[src/rtl/control_unit_team1.sv]
// Hardwired control unit for the team1 basic computer.
// It keeps the sequence counter, the indirect bit and the halt flag. All datapath
// strobes are combinational decodes of that state plus the instruction and status inputs.
module control_unit_team1 (
  input  logic        clk,
  input  logic        RST_N,
  input  logic [15:0] out_IR,
  input  logic [15:0] out_AC,
  input  logic        out_E,
  input  logic        Zero_DR,
  input  logic        FGI,
  output logic [2:0]  S,
  output logic        LD_PC,
  output logic        LD_AR,
  output logic        LD_AC,
  output logic        LD_DR,
  output logic        LD_IR,
  output logic        LD_OUTR,
  output logic        LD_TR,
  output logic        INR_PC,
  output logic        INR_AR,
  output logic        INR_AC,
  output logic        INR_DR,
  output logic        INR_TR,
  output logic        RST_PC,
  output logic        RST_AR,
  output logic        RST_AC,
  output logic        RST_DR,
  output logic        RST_TR,
  output logic        AND,
  output logic        ADD,
  output logic        LDA,
  output logic        COM,
  output logic        SHL,
  output logic        SHR,
  output logic        INPR_C,
  output logic        CLE,
  output logic        CME,
  output logic        Read,
  output logic        Write,
  output logic        halted,
  output logic [2:0]  sc
);

  logic [2:0] sc_r;
  logic [2:0] sc_next_s;
  logic       i_r;
  logic       i_next_s;
  logic       halt_r;
  logic       halt_next_s;
  logic [2:0] d_s;
  logic       d7_s;
  logic       hlt_acts_s;

  assign d_s  = out_IR[14:12];
  assign d7_s = (d_s == 3'd7);
  // HLT only acts when no higher-priority register-reference bit is set
  assign hlt_acts_s = (out_IR[11:1] == 11'd0) && out_IR[0];

  assign halted = halt_r;
  assign sc     = sc_r;

  // State register: sequence counter, indirect bit and halt flag
  always_ff @(posedge clk or negedge RST_N) begin
    if (!RST_N) begin
      sc_r   <= 3'd0;
      i_r    <= 1'b0;
      halt_r <= 1'b0;
    end else begin
      sc_r   <= sc_next_s;
      i_r    <= i_next_s;
      halt_r <= halt_next_s;
    end
  end

  // Next-state logic: advance or wrap the sequence counter, capture I, latch HALT
  always_comb begin
    sc_next_s   = sc_r;
    i_next_s    = i_r;
    halt_next_s = halt_r;
    if (halt_r) begin
      sc_next_s = sc_r;
    end else begin
      case (sc_r)
        3'd0, 3'd1: sc_next_s = sc_r + 3'd1;
        3'd2: begin
          sc_next_s = 3'd3;
          i_next_s  = out_IR[15];
        end
        3'd3: begin
          if (d7_s) begin
            sc_next_s = 3'd0;
            if (!i_r && hlt_acts_s) begin
              halt_next_s = 1'b1;
            end else begin
              halt_next_s = 1'b0;
            end
          end else begin
            sc_next_s = 3'd4;
          end
        end
        3'd4: begin
          if ((d_s == 3'd3) || (d_s == 3'd4)) begin
            sc_next_s = 3'd0;
          end else begin
            sc_next_s = 3'd5;
          end
        end
        3'd5: begin
          if (d_s == 3'd6) begin
            sc_next_s = 3'd6;
          end else begin
            sc_next_s = 3'd0;
          end
        end
        3'd6:    sc_next_s = 3'd0;
        default: sc_next_s = 3'd0;  // illegal step value recovers to T0
      endcase
    end
  end

  // Output decode: strobes for the current step, all forced low in reset or halt
  always_comb begin
    S = 3'd0;
    LD_PC = 1'b0; LD_AR = 1'b0; LD_AC = 1'b0; LD_DR = 1'b0;
    LD_IR = 1'b0; LD_OUTR = 1'b0; LD_TR = 1'b0;
    INR_PC = 1'b0; INR_AR = 1'b0; INR_AC = 1'b0; INR_DR = 1'b0; INR_TR = 1'b0;
    RST_PC = 1'b0; RST_AR = 1'b0; RST_AC = 1'b0; RST_DR = 1'b0; RST_TR = 1'b0;
    AND = 1'b0; ADD = 1'b0; LDA = 1'b0; COM = 1'b0; SHL = 1'b0; SHR = 1'b0;
    INPR_C = 1'b0; CLE = 1'b0; CME = 1'b0;
    Write = 1'b0;
    if (RST_N && !halt_r) begin
      case (sc_r)
        3'd0: begin S = 3'd2; LD_AR = 1'b1; end
        3'd1: begin S = 3'd7; LD_IR = 1'b1; INR_PC = 1'b1; end
        3'd2: begin S = 3'd5; LD_AR = 1'b1; end
        3'd3: begin
          if (d7_s && !i_r) begin
            if      (out_IR[11]) RST_AC = 1'b1;
            else if (out_IR[10]) CLE = 1'b1;
            else if (out_IR[9])  begin COM = 1'b1; LD_AC = 1'b1; end
            else if (out_IR[8])  CME = 1'b1;
            else if (out_IR[7])  begin SHR = 1'b1; LD_AC = 1'b1; end
            else if (out_IR[6])  begin SHL = 1'b1; LD_AC = 1'b1; end
            else if (out_IR[5])  INR_AC = 1'b1;
            else if (out_IR[4])  INR_PC = ~out_AC[15];
            else if (out_IR[3])  INR_PC = out_AC[15];
            else if (out_IR[2])  INR_PC = (out_AC == 16'd0);
            else if (out_IR[1])  INR_PC = ~out_E;
            else                 INR_PC = 1'b0;  // HLT or NOP: no strobe
          end else if (d7_s) begin
            if      (out_IR[11]) begin INPR_C = 1'b1; LD_AC = 1'b1; end
            else if (out_IR[10]) begin S = 3'd4; LD_OUTR = 1'b1; end
            else if (out_IR[9])  INR_PC = FGI;
            else                 INR_PC = 1'b0;
          end else if (i_r) begin
            S = 3'd7; LD_AR = 1'b1;  // indirect: fetch effective address
          end else begin
            S = 3'd0;
          end
        end
        3'd4: begin
          case (d_s)
            3'd0, 3'd1, 3'd2, 3'd6: begin S = 3'd7; LD_DR = 1'b1; end
            3'd3: begin S = 3'd4; Write = 1'b1; end
            3'd4: begin S = 3'd1; LD_PC = 1'b1; end
            3'd5: begin S = 3'd2; Write = 1'b1; INR_AR = 1'b1; end
            default: S = 3'd0;
          endcase
        end
        3'd5: begin
          case (d_s)
            3'd0: begin AND = 1'b1; LD_AC = 1'b1; end
            3'd1: begin ADD = 1'b1; LD_AC = 1'b1; end
            3'd2: begin LDA = 1'b1; LD_AC = 1'b1; end
            3'd5: begin S = 3'd1; LD_PC = 1'b1; end
            3'd6: INR_DR = 1'b1;
            default: S = 3'd0;
          endcase
        end
        3'd6: begin
          if (d_s == 3'd6) begin
            S = 3'd3; Write = 1'b1; INR_PC = Zero_DR;
          end else begin
            S = 3'd0;
          end
        end
        default: S = 3'd0;
      endcase
    end else begin
      S = 3'd0;
    end
    Read = (S == 3'd7);
  end

endmodule

[config.mk]
export PLATFORM = ihp-sg13g2
export DESIGN_NAME = control_unit_team1
export DESIGN_NICKNAME = d
export VERILOG_FILES = /design/src/rtl/control_unit_team1.sv
export SDC_FILE = /design/constraint.sdc
export NUM_CORES = 1
export LEC_CHECK = 0
export BUFFER_PORTS_ARGS = -buffer_cell sg13g2_buf_2
export CAP_MARGIN = 20
export CORE_MARGIN = 20
export CORE_UTILIZATION = 40
export CTS_BUF_LIST = sg13g2_buf_4 sg13g2_buf_8 sg13g2_buf_16
export DETAILED_ROUTE_END_ITERATION = 8
export PLACE_DENSITY = 0.75
export SYNTH_ARGS = -nofsm -noshare
export SYNTH_HDL_FRONTEND = slang
export SYNTH_SLANG_ARGS = --single-unit
[constraint.sdc]
create_clock -name clk -period 3.5 [get_ports clk]
set_input_delay 1.05 -clock clk [delete_from_list [all_inputs] [get_ports clk]]
set_output_delay 1.05 -clock clk [all_outputs]
set_load 0.05 [all_outputs]
# Yosys cells after proc, flatten, opt, wreduce, memory -nomap -nowiden
# Cells that the tools add are included.
[op_classes] n_bitwise=3 n_reduce_logical=17 add_sub_neg=1 muxes=134 eq_ne=14
[ops] cell="$mux 1" count=116
[ops] cell="$mux 3" count=9
[ops] cell="$eq 3x3->1 const B" count=8
[ops] cell="$pmux 3 s7" count=1
[ops] cell="$logic_not 16->1" count=1
[ops] cell="$pmux 3 s5" count=1
[ops] cell="$eq 3x2->1 const B" count=4
[ops] cell="$pmux 3 s4" count=1
[ops] cell="$logic_not 11->1" count=1
[ops] cell="$pmux 1 s2" count=4
[ops] cell="$eq 3x1->1 const B" count=2
[ops] cell="$logic_not 3->1" count=2
[ops] cell="$reduce_or 2->1" count=3
[ops] cell="$logic_and 1x1->1" count=4
[ops] cell="$reduce_or 4->1" count=1
[ops] cell="$add 3x1->3 const B" count=1
[ops] cell="$not 1->1" count=3
[ops] cell="$pmux 1 s3" count=1
[ops] cell="$reduce_or 3->1" count=1
[ops] cell="$logic_not 1->1" count=2
[ops] cell="$mux 2" count=1
[ops] cell="$reduce_and 2->1" count=1
[ops] cell="$logic_or 1x1->1" count=1
[totals] output_inout_bits=35 regBits=5 wordCells=172

# Depth between registers and ports, before layout
# Gate-level depths: netlist of the first run.
[depth] ltp_word=15 mapped_depth=6 mapped_depth_nobuf=5

# Worst setup path before layout of the first run
# No wires, ideal clock.
[synth_timing] path_kind="input to output" start="in out_IR[13]" end="out CME" required_ns=2.450 path_slack_ns=0.374 t_arrival_ns=2.076 n_path_buf=0 stages=5 path_cell_list="and2_1 > nand4_1 > nor3_2 > nand2_1 > nor3_1"
[synth_between] elab_chain_len=5
[synth_rtl] item="start, declared" line_no="7" rtl="input logic [15:0] out_IR,"
[synth_rtl] item="$eq 3x3->1" line_no="56" rtl="assign d7_s = (d_s == 3'd7);"
[synth_rtl] item="$logic_and 1x1->1" line_no="138" rtl="if (d7_s && !i_r) begin"
[synth_rtl] item="$mux 1" line_no="138"
[synth_rtl] item="$mux 1" line_no="133" rtl="case (sc_r)"
[synth_rtl] item="$mux 1" line_no="132" rtl="if (RST_N && !halt_r) begin"
[synth_rtl] item="end, declared" line_no="38" rtl="output logic CME,"
# No other way between the ends.

# Worst setup path in the final report of the first run
# Same ends and word-level chain as after synthesis.

==> results by group, run 1 <==
Setup path
  • Critical path data required time: 2.45 ns
  • Worst path arrival time: 2.11 ns
  • Critical path launch point type: primary input
  • Crit. Startpoint: out_IR[13]
  • Nature of the critical path endpoint: output port
  • WS Path Type: primary input to output port
  • Reg-to-reg startpoint: sc[1]
  • Critical Path Fanout Max: 7

Clock network
  • Hold buffer count at cts: 0
  • H-tree depth: 1
  • CTS tree: done
  • CTS Buffer Depth: 2
  • Clock sink total: 5
  • CTS Buf Count: 3
  • Worst-path clk slew: 0.03 ns
  • Clk Tree Root Cell: buf_4
  • Worst-Skew Late Latency: 0.16 ns
  • Post-CTS Resized: 0
  • Post-CTS Setup Repair Bufs: 0

Drt
  • Detailed Routing Iterations Pass 1: 4
  • Wire length on Metal3: 2.326 mm
  • WL Metal4: 155 µm
  • Wl on Metal2: 2.895 mm
  • WL/cell: between 20 and 25 µm
  • Via/cell ratio: 5.835
  • DRT iter0 DRCs: around 80
  • ANT nets after route: 0
  • WL final: 5.377 mm
  • DRC violation count after routing: 0
  • Via count: 1,272

GRT
  • First-pass GRT wire length: 8.301 mm
  • Pin count of the biggest net entering global routing: 9
  • Number of global-route vias before repair: about 1,300
  • GRT Util Overall: approximately 7.0%
  • Initial antenna violation count: 0
  • Congestion Overflow GR: 0

Layout
  • Fin util: between 60% and 70%
  • Share of cells above drive strength 1: 32.11%
  • Multi-input gate area: 1167 µm²
  • Layout overhead on the synthesized area: 38.92%
  • Storage cell area: 244.9 µm²
  • Fill cells: 210
  • Fin nets: 256
  • Ant. Diodes: 0

Power
  • Net load switching power: between 0.2 and 0.25 mW
  • VDD IR max: 0.001344 V
  • Combinational Power Share: 63.4%
  • Pint: about 0.24 mW
  • Clock share of power: 9.8%
  • Sw frac: 50.29%
  • P_leak: 92.97 nW
  • PD cells: 217.4 nW/µm²
  • Flop pwr share: 26.8%

Synth
  • Mean cell area of the mapped netlist: 10.68 µm²
  • Sequential share of the synthesized area: around 16%
  • Syn Inst Count: 148
  • Synthesized flop and latch total: 5
  • Post-synth cell types: 28
  • Ys Warns: 1
  • Post-Syn Area: 1580 µm²

Floorplan
  • Core region area: 3538 µm²
  • Initial Utilization: 44.67%
  • Chip height: 102.9 µm
  • Die Width: between 100 and 150 µm
  • Core Rows: 15
  • Number of well taps: 0
  • Die area: 10,580 µm²
  • Io pins: 72

STA
  • RSZ-0062 raised after global routing: false
  • Pins over their fanout limit: 0
  • Setup TNS: 0 ns
  • Final setup fails: 0
  • Fin crit period: about 3.2 ns
  • Fin Clk Skew: between 0.001 and 0.0015 ns
  • Final WS setup: around 0.34 ns
  • Slew headroom: between 90% and 100%
  • Peak Freq: 316.4 MHz
  • Slew Limit Fails: 0
  • Period utilisation layout: 90.31%
  • Fin. Hold Viols: 0
  • Least-Margin Pin Slew: 0.2427 ns

Outcome
  • Status: finished clean

Place
  • Dpl ws: 0.3374 ns
  • PortBufs: 65
  • Routability cong.: 0.5920
  • Final HPWL DP: around 4.7 mm

Run
  • Max-cap violations: 0

Hold path
  • Hold Path Class: flip-flop to flip-flop
  • Hold Crit Start: halted
-- layout by cell type (no fill, tap or decap), types with 4 or more instances in the layout --
master	Yosys	routed
dfrbpq_1	5	5
tielo	1	6
nand2_1	15	15
nor2_1	20	20
a21oi_1	5	5
buf_1	9	8
buf_2	0	65
nor2b_1	5	5
nand3b_1	4	4
o21ai_1	8	8
nand3_1	8	8
a221oi_1	4	4
nor3_1	11	11
inv_1	8	9
nor4_1	10	10
nand4_1	5	5
and2_1	10	10
-- area by class of cell --
type | instances | share of cell area [%]
tie cells | 6 | 1.983
clock buffers | 3 | 1.983
flip-flops and latches | 5 | 11.16
repair buffers | 73 | 29.50
clock inverters | 1 | 0.2479
multi-input cells | 122 | 53.14
inverters | 8 | 1.983
-- power groups by stage --
stage	registers [mW]	clock network, mW	logic [mW]
2_1_floorplan	0.141	0	0.202
3_3_place_gp	0.129	0	0.299
3_5_place_dp	0.129	0	0.299
4_1_cts	0.129	0.0477	0.300
5_1_grt	0.132	0.0501	0.330
6_report	0.128	0.0466	0.303
-- path summary, 6_finish.rpt --
| check | end | depth (start not counted) | slack (ns) |
|---|---|---|---|
| min | sc[2] | 1 | 0.40 |
| max reg2reg | sc[2] | 5 | 2.46 |
| max | CME | 7 | 0.34 |
| min reg2reg | sc[2] | 1 | 0.40 |
| max in group asynchronous | i_r | 1 | 2.36 |
| min in group asynchronous | sc[2] | 1 | 1.12 |
-- kinds of logic after synthesis --
family,count (synthesis),synth area share (%)
buffers and inverters,20,10.22
other,1,0.4593
AOI/OAI and AO/OA,22,14.80
DFF,5,15.50
muxes,2,2.296
and+or+nand+nor,97,55.80
xor gates and xnor gates,1,0.9186
-- flip-flops by register name, summed over array words and instances, names as in the netlist --
name    cells
i_r         1
halted      1
sc          3
-- routing by layer --
layer	vias up	share of wire, %	track usage (%)
Metal4	0	2.9	0
Metal5	-	0	0
Metal1	656	-	-
Metal3	37	43	10.52
Metal2	579	54	18.59
-- critical path: stages --
cell and delay [ns]:
buf_2 0.08, and2_1 0.13, nand4_1 0.22, nor3_2 0.21, nand2_1 0.13, nor3_1 0.12
buf_2 0.18
-- synthesized netlist by cell type --
cell | instances | area share, %
nor2_1 | 20 | 9.2
nand2_1 | 15 | 6.9
nor3_1 | 11 | 6.3
and2_1 | 10 | 5.7
nor4_1 | 10 | 6.9
buf_1 | 9 | 4.1
inv_1 | 8 | 2.8
nand3_1 | 8 | 4.6
o21ai_1 | 8 | 4.6
a21oi_1 | 5 | 2.9
dfrbpq_1 | 5 | 16
nand4_1 | 5 | 3.4
nor2b_1 | 5 | 2.9
a221oi_1 | 4 | 3.7
nand3b_1 | 4 | 3.2
a22oi_1 | 3 | 2.1
a21o_1 | 2 | 1.6
and3_1 | 2 | 1.6
buf_4 | 2 | 1.8
mux2_1 | 2 | 2.3
nand2b_1 | 2 | 1.1
or2_1 | 2 | 1.1
buf_8 | 1 | 1.5
nor2b_2 | 1 | 0.80
nor3_2 | 1 | 1.0
or4_1 | 1 | 0.92
tielo | 1 | 0.46
xor2_1 | 1 | 0.92
-- stage by stage --
| stage | area [µm²] | hold WS (ns) | power (mW) | cells |
|---|---|---|---|---|
| after global routing | 2195 | 0.4319 | 0.5121 | 218 |
| after floorplan | 1617 | 0.3629 | 0.3435 | 153 |
| final | 2195 | 0.4021 | 0.4774 | 218 |
| after detailed placement | 2146 | 0.3924 | 0.4285 | 214 |
| after CTS | 2195 | 0.4018 | 0.4766 | 218 |
| after global placement | 2146 | 0.3926 | 0.4275 | 214 |
Note: power is estimated with default switching activity, not from simulation.
==> inputs of run 2 (changes only) <==
==> constraint.sdc (replaced) <==
create_clock -name clk -period 3.4 [get_ports clk]
set_input_delay 1.02 -clock clk [delete_from_list [all_inputs] [get_ports clk]]
set_output_delay 1.02 -clock clk [all_outputs]
set_load 0.05 [all_outputs]
==> run 2 against run 1 <==
Against the previous run:
- routed wire length is 2.4% lower
- total power is 2.6% higher
- clock power is 4% higher
- die area stayed put
- critical path type unchanged
- largest cell class unchanged
==> results by group, run 2 (same netlist as run 1, synthesis figures left out) <==
Outcome
  • Status: finished clean

Layout
  • Max reg flops: 3 (unchanged)
  • Share of cells above drive strength 1: 32.11% (unchanged)
  • Fin util: 62.05% (unchanged)
  • Ant. Diodes: 0 (unchanged)
  • Commonest cells after routing, fill and taps aside: buf_2 (65), nor2_1 (20), nand2_1 (15), nor3_1 (11)
  • Most common cell after layout, fill and taps aside: buf_2
  • Fin nets: 256 (unchanged)
  • Layout overhead on the synthesized area: 38.92% (unchanged)

Clock network
  • Hold buffer count at cts: 0 (unchanged)
  • CTS tree: done
  • H-tree depth: 1 (unchanged)
  • CTS Buffer Depth: 2 (unchanged)
  • Clk Tree Root Cell: buf_4
  • Worst-path clk slew: 0.03 ns (about the same)
  • Post-CTS Resized: 0 (unchanged)
  • CTS Buf Count: 3 (unchanged)
  • Clock sink total: 5 (unchanged)
  • Post-CTS Setup Repair Bufs: 0 (unchanged)
  • Worst-Skew Late Latency: 0.16 ns (about the same)

Floorplan
  • Die area: 10,580 µm² (unchanged)
  • Initial Utilization: 44.67% (unchanged)
  • Core Rows: 15 (unchanged)
  • Io pins: 72 (unchanged)
  • Core region area: 3538 µm² (unchanged)
  • Chip height: 102.9 µm (unchanged)
  • Die Width: 102.9 µm (unchanged)
  • Number of well taps: 0 (unchanged)

Setup path
  • Critical path data required time: 2.38 ns (-0.07 ns)
  • Worst path arrival time: 2.07 ns (-0.04 ns)
  • Nature of the critical path endpoint: output port
  • WS Path Type: primary input to output port
  • Critical Path Fanout Max: 7 (unchanged)
  • Critical path launch point type: primary input

Power
  • P_leak: 97.71 nW (+5.1%)
  • PD cells: 223.1 nW/µm² (+2.6%)
  • VDD IR max: 0.001509 V (+12%)

Run
  • Max-cap violations: 0 (unchanged)

GRT
  • Initial antenna violation count: 0 (unchanged)
  • Number of global-route vias before repair: 1,242 (-3.5%)
  • Pin count of the biggest net entering global routing: 9 (unchanged)
  • Congestion Overflow GR: 0 (unchanged)
  • First-pass GRT wire length: 8.179 mm (-1.5%)
  • GRT Util Overall: 6.812% (-0.21 points)

Drt
  • Detailed Routing Iterations Pass 1: 4 (unchanged)
  • WL/cell: 24.08 µm (-2.4%)
  • DRT iter0 DRCs: 99 (+27%)
  • Via count: 1,258 (-1.1%)
  • Via/cell ratio: 5.771 (-1.1%)
  • DRC violation count after routing: 0 (unchanged)
  • ANT nets after route: 0 (unchanged)
  • WL final: 5.249 mm (-2.4%)

STA
  • Least-Margin Pin Slew: 0.2474 ns (+0.004688 ns)
  • Fin. Hold Viols: 0 (unchanged)
  • RSZ-0062 raised after global routing: false
  • Slew headroom: 90.13% (-0.19 points)
  • Period utilisation layout: 91.02%
  • Slew Limit Fails: 0 (unchanged)
  • Pins over their fanout limit: 0 (unchanged)
  • Setup TNS: 0 ns (unchanged)
  • Fin Clk Skew: 0.002337 ns (+0.001266 ns)
  • Fin crit period: 3.095 ns
  • Peak Freq: 323.1 MHz
  • Final setup fails: 0 (unchanged)

Place
  • Final HPWL DP: 4.618 mm (-1.1%)
  • PortBufs: 65 (unchanged)
  • Routability cong.: 0.5923 (about the same)

Hold path
  • Hold Path Class: flip-flop to flip-flop
-- run 2: cell counts in the layout (fill, tap and decap cells not counted) --
No cell type changed its count.
-- run 2: per-stage QoR --
stage               total power, mW  cell area [µm²]  hold WS [ns]  cells  worst slack (ns)
floorplan                    0.3536             1617        0.3629    153            0.3340
global placement             0.4377             2146        0.3881    214            0.3649
detailed placement           0.4405             2146        0.3950    214            0.3041
CTS                          0.4906             2195        0.4051    218            0.2945
global route                 0.5277             2195        0.4278    218            0.1943
finish                       0.4898             2195        0.3984    218            0.3054
-- run 2: path summary, 6_finish.rpt --
check                      startpoint  endpoint  slack (ns)  cells past startpoint
min reg2reg                    halted    halted        0.40                      1
min                            halted    halted        0.40                      1
max in group asynchronous       RST_N       i_r        2.28                      1
max reg2reg                     sc[1]     sc[2]        2.35                      5
max                        out_IR[13]    INR_AC        0.31                      7
min in group asynchronous       RST_N     sc[1]        1.09                      1
-- run 2: worst max-delay path, stage by stage --
cell	delay, ns
buf_2	0.08
and2_1	0.13
nand4_1	0.21
nor3_2	0.21
and2_1	0.15
and3_1	0.12
buf_2	0.14
-- run 2: layer usage --
metal	global-route usage [%]	wire, µm	vias up
Metal4	0	128	0
Metal3	10.15	2230	34
Metal2	18.14	2890	565
Metal5	0	0	-
Metal1	-	-	659
-- run 2: report_power, final --
part	internal [mW]	total, mW	switching (mW)
combinational	0.102	0.310	0.208
clock	0.0330	0.0484	0.0154
sequential	0.110	0.132	0.0222
total	0.244	0.490	0.245
-- run 2: layout make-up --
cell class                 instances  area [µm²]
timing repair buffer              73       647.7
clock inverter                     1       5.443
inverter                           8       43.55
tie                                6       43.55
fill                             197        1343
sequential                         5       244.9
clock buffer                       3       43.55
multi-input combinational        122        1167
==> inputs of run 3 (changes only) <==
--- a/config.mk
+++ b/config.mk
@@ -12,6 +12,7 @@
 export CTS_BUF_LIST = sg13g2_buf_4 sg13g2_buf_8 sg13g2_buf_16
 export DETAILED_ROUTE_END_ITERATION = 8
 export PLACE_DENSITY = 0.75
+export SETUP_SLACK_MARGIN = 0.4
 export SYNTH_ARGS = -nofsm -noshare
 export SYNTH_HDL_FRONTEND = slang
 export SYNTH_SLANG_ARGS = --single-unit
==> run 3 against run 2 <==
Against the previous run:
- register-to-register slack got worse by 0.13 ns
- final area is 9.1% higher
- maximum frequency grew 5.0%
- clock-buffer cell count unchanged
- worst hold slack better by 0.011 ns
- non-clock buffer count rose by 10
- utilization grew 5.6 points
- clock power fell by 1%
- clock skew fell by 0.0012 ns
- setup slack better by 0.15 ns
- routed wire length up 12%
==> results by group, run 3 (same netlist as run 1, synthesis figures left out) <==
Outcome
  • Status: finished clean

STA
  • Least-Margin Pin Slew: 0.2621 ns (+0.01474 ns)
  • Final setup fails: 0 (unchanged)
  • Setup TNS: 0 ns (unchanged)
  • RSZ-0062 raised after global routing: false
  • Pins over their fanout limit: 0 (unchanged)
  • Peak Freq: 339.3 MHz (+5.0%)
  • Period utilisation layout: 86.67% (-4.3 points)
  • Slew Limit Fails: 0 (unchanged)
  • Slew headroom: 89.55% (-0.59 points)
  • Fin. Hold Viols: 0 (unchanged)
  • Fin crit period: 2.947 ns (-0.1477 ns)
  • Fin Clk Skew: 0.001094 ns (-0.001244 ns)

Drt
  • WL final: 5.892 mm (+12%)
  • WL/cell: 25.84 µm (+7.3%)
  • DRC violation count after routing: 0 (unchanged)
  • Detailed Routing Iterations Pass 1: 4 (unchanged)
  • Via count: 1,360 (+8.1%)
  • DRT iter0 DRCs: 136 (+37%)
  • ANT nets after route: 0 (unchanged)
  • Via/cell ratio: 5.965 (+3.4%)

Layout
  • Fill cells: 193 (-2.0%)
  • Storage cell area: 244.9 µm² (unchanged)
  • Ant. Diodes: 0 (unchanged)
  • Most common cell after layout, fill and taps aside: buf_2
  • Fin util: 67.69% (+5.6 points)
  • Fin nets: 266 (+3.9%)
  • Layout overhead on the synthesized area: 51.55%
  • Commonest cells after routing, fill and taps aside: buf_2 (61), nor2_1 (20), nand2_1 (14), buf_1 (14)
  • Multi-input gate area: 1216 µm² (+4.2%)
  • Share of cells above drive strength 1: 36.40% (+4.3 points)
  • Max reg flops: 3 (unchanged)

Power
  • Pint: 0.2560 mW (+4.8%)
  • Combinational Power Share: 65.7% (+2.5 points)
  • Sw frac: 50.13% (about the same)
  • Flop pwr share: 25.0% (-1.9 points)
  • Net load switching power: 0.2574 mW (+4.9%)
  • P_leak: 86.58 nW (-11%)
  • PD cells: 214.4 nW/µm² (-3.9%)
  • VDD IR max: 0.001480 V (-1.9%)
  • Clock share of power: 9.3% (-0.6 points)

GRT
  • Congestion Overflow GR: 0 (unchanged)
  • Number of global-route vias before repair: 1,329 (+7.0%)
  • Initial antenna violation count: 0 (unchanged)
  • GRT Util Overall: 7.242% (+0.43 points)
  • Pin count of the biggest net entering global routing: 9 (unchanged)
  • First-pass GRT wire length: 8.661 mm (+5.9%)

Setup path
  • Slowest stage delay, CP: 0.16 ns (-0.05 ns)
  • Critical Path Fanout Max: 6 (-1)
  • WS Path Type: primary input to output port
  • Nature of the critical path endpoint: output port
  • Critical path data required time: 2.38 ns (about the same)
  • Critical path launch point type: primary input
  • CP max stage cell: and2_2
  • Crit. Startpoint: out_IR[13]
  • Reg-to-reg startpoint: sc[0]
  • CP most frequent cell: and2_2
  • Worst path arrival time: 1.93 ns (-0.14 ns)
  • Worst path cell trace: buf_8 > and2_2 > nand4_1 > buf_1 > nor3_2 > and2_2 > and2_1 > buf_2

Clock network
  • Worst-Skew Late Latency: 0.15 ns (about the same)
  • Clock sink total: 5 (unchanged)
  • CTS Buffer Depth: 2 (unchanged)
  • CTS Buf Count: 3 (unchanged)
  • Worst-path clk slew: 0.03 ns (about the same)
  • Clk Tree Root Cell: buf_4
  • H-tree depth: 1 (unchanged)
  • CTS tree: done

Floorplan
  • Core region area: 3538 µm² (unchanged)
  • Io pins: 72 (unchanged)
  • Core Rows: 15 (unchanged)
  • Die Width: 102.9 µm (unchanged)
  • Initial Utilization: 44.67% (unchanged)
  • Chip height: 102.9 µm (unchanged)
  • Number of well taps: 0 (unchanged)
  • Die area: 10,580 µm² (unchanged)

Place
  • Routability cong.: 0.5880 (-0.73%)
  • PortBufs: 65 (unchanged)
  • Final HPWL DP: 4.723 mm (+2.3%)

Run
  • Max-cap violations: 0 (unchanged)

Hold path
  • Hold Path Class: flip-flop to flip-flop
  • Hold Crit Start: i_r
run 3: per-stage QoR:
stage / power, mW / instances / setup WS, ns / instance area [µm²] / hold slack (ns)
after floorplan: 0.3574 / 153 / 0.3954 / 1642 / 0.3629
after global placement: 0.4451 / 215 / 0.3671 / 2179 / 0.3887
after detailed placement: 0.4505 / 215 / 0.3174 / 2179 / 0.3995
after CTS: 0.5034 / 224 / 0.4077 / 2277 / 0.4078
after global routing: 0.5470 / 228 / 0.3713 / 2395 / 0.4289
final: 0.5135 / 228 / 0.4532 / 2395 / 0.4097
run 3: path summary, 6_finish.rpt:
kind,endpoint,cells past startpoint,slack (ns)
setup / recovery,SHR,8,0.45
hold / removal,i_r,1,0.41
setup reg to reg,i_r,6,2.22
hold reg to reg,i_r,1,0.41
max in group asynchronous,halted,1,2.28
min in group asynchronous,sc[0],1,1.09
run 3: routing by layer:
layer	share of wire, %	wire length, µm	track usage (%)
Metal5	0	0	0
Metal4	4.7	275	0
Metal3	42	2474	10.79
Metal2	53	3143	19.27
run 3: power groups by stage:
stage                     logic, mW  clock network (mW)  registers, mW
after floorplan               0.212                   0          0.146
after global placement        0.316                   0          0.129
after detailed placement      0.322                   0          0.129
after CTS                     0.326              0.0487          0.128
after global routing          0.365              0.0519          0.131
final                         0.337              0.0477          0.128
run 3: critical path, delay by kind of cell:
kind / cells / cell delay, ns
AND/OR/NAND/NOR: 5 / 0.61
buffers and inverters: 3 / 0.30
run 3: area by class of cell:
class	count	area share (%)
timing repair buffer	83	33.33
inverter	8	1.818
clock buffer	3	1.818
tie	6	1.818
clock inverter	1	0.2273
sequential	5	10.23
multi-input combinational	122	50.76
run 3: timing repair:
item                                    4_1_cts  5_1_grt
setup buffers                                 5        4
hold buffers                                  0        0
pin swaps                                     2        6
endpoints found under the setup margin        8       16
resized for setup                             2       19
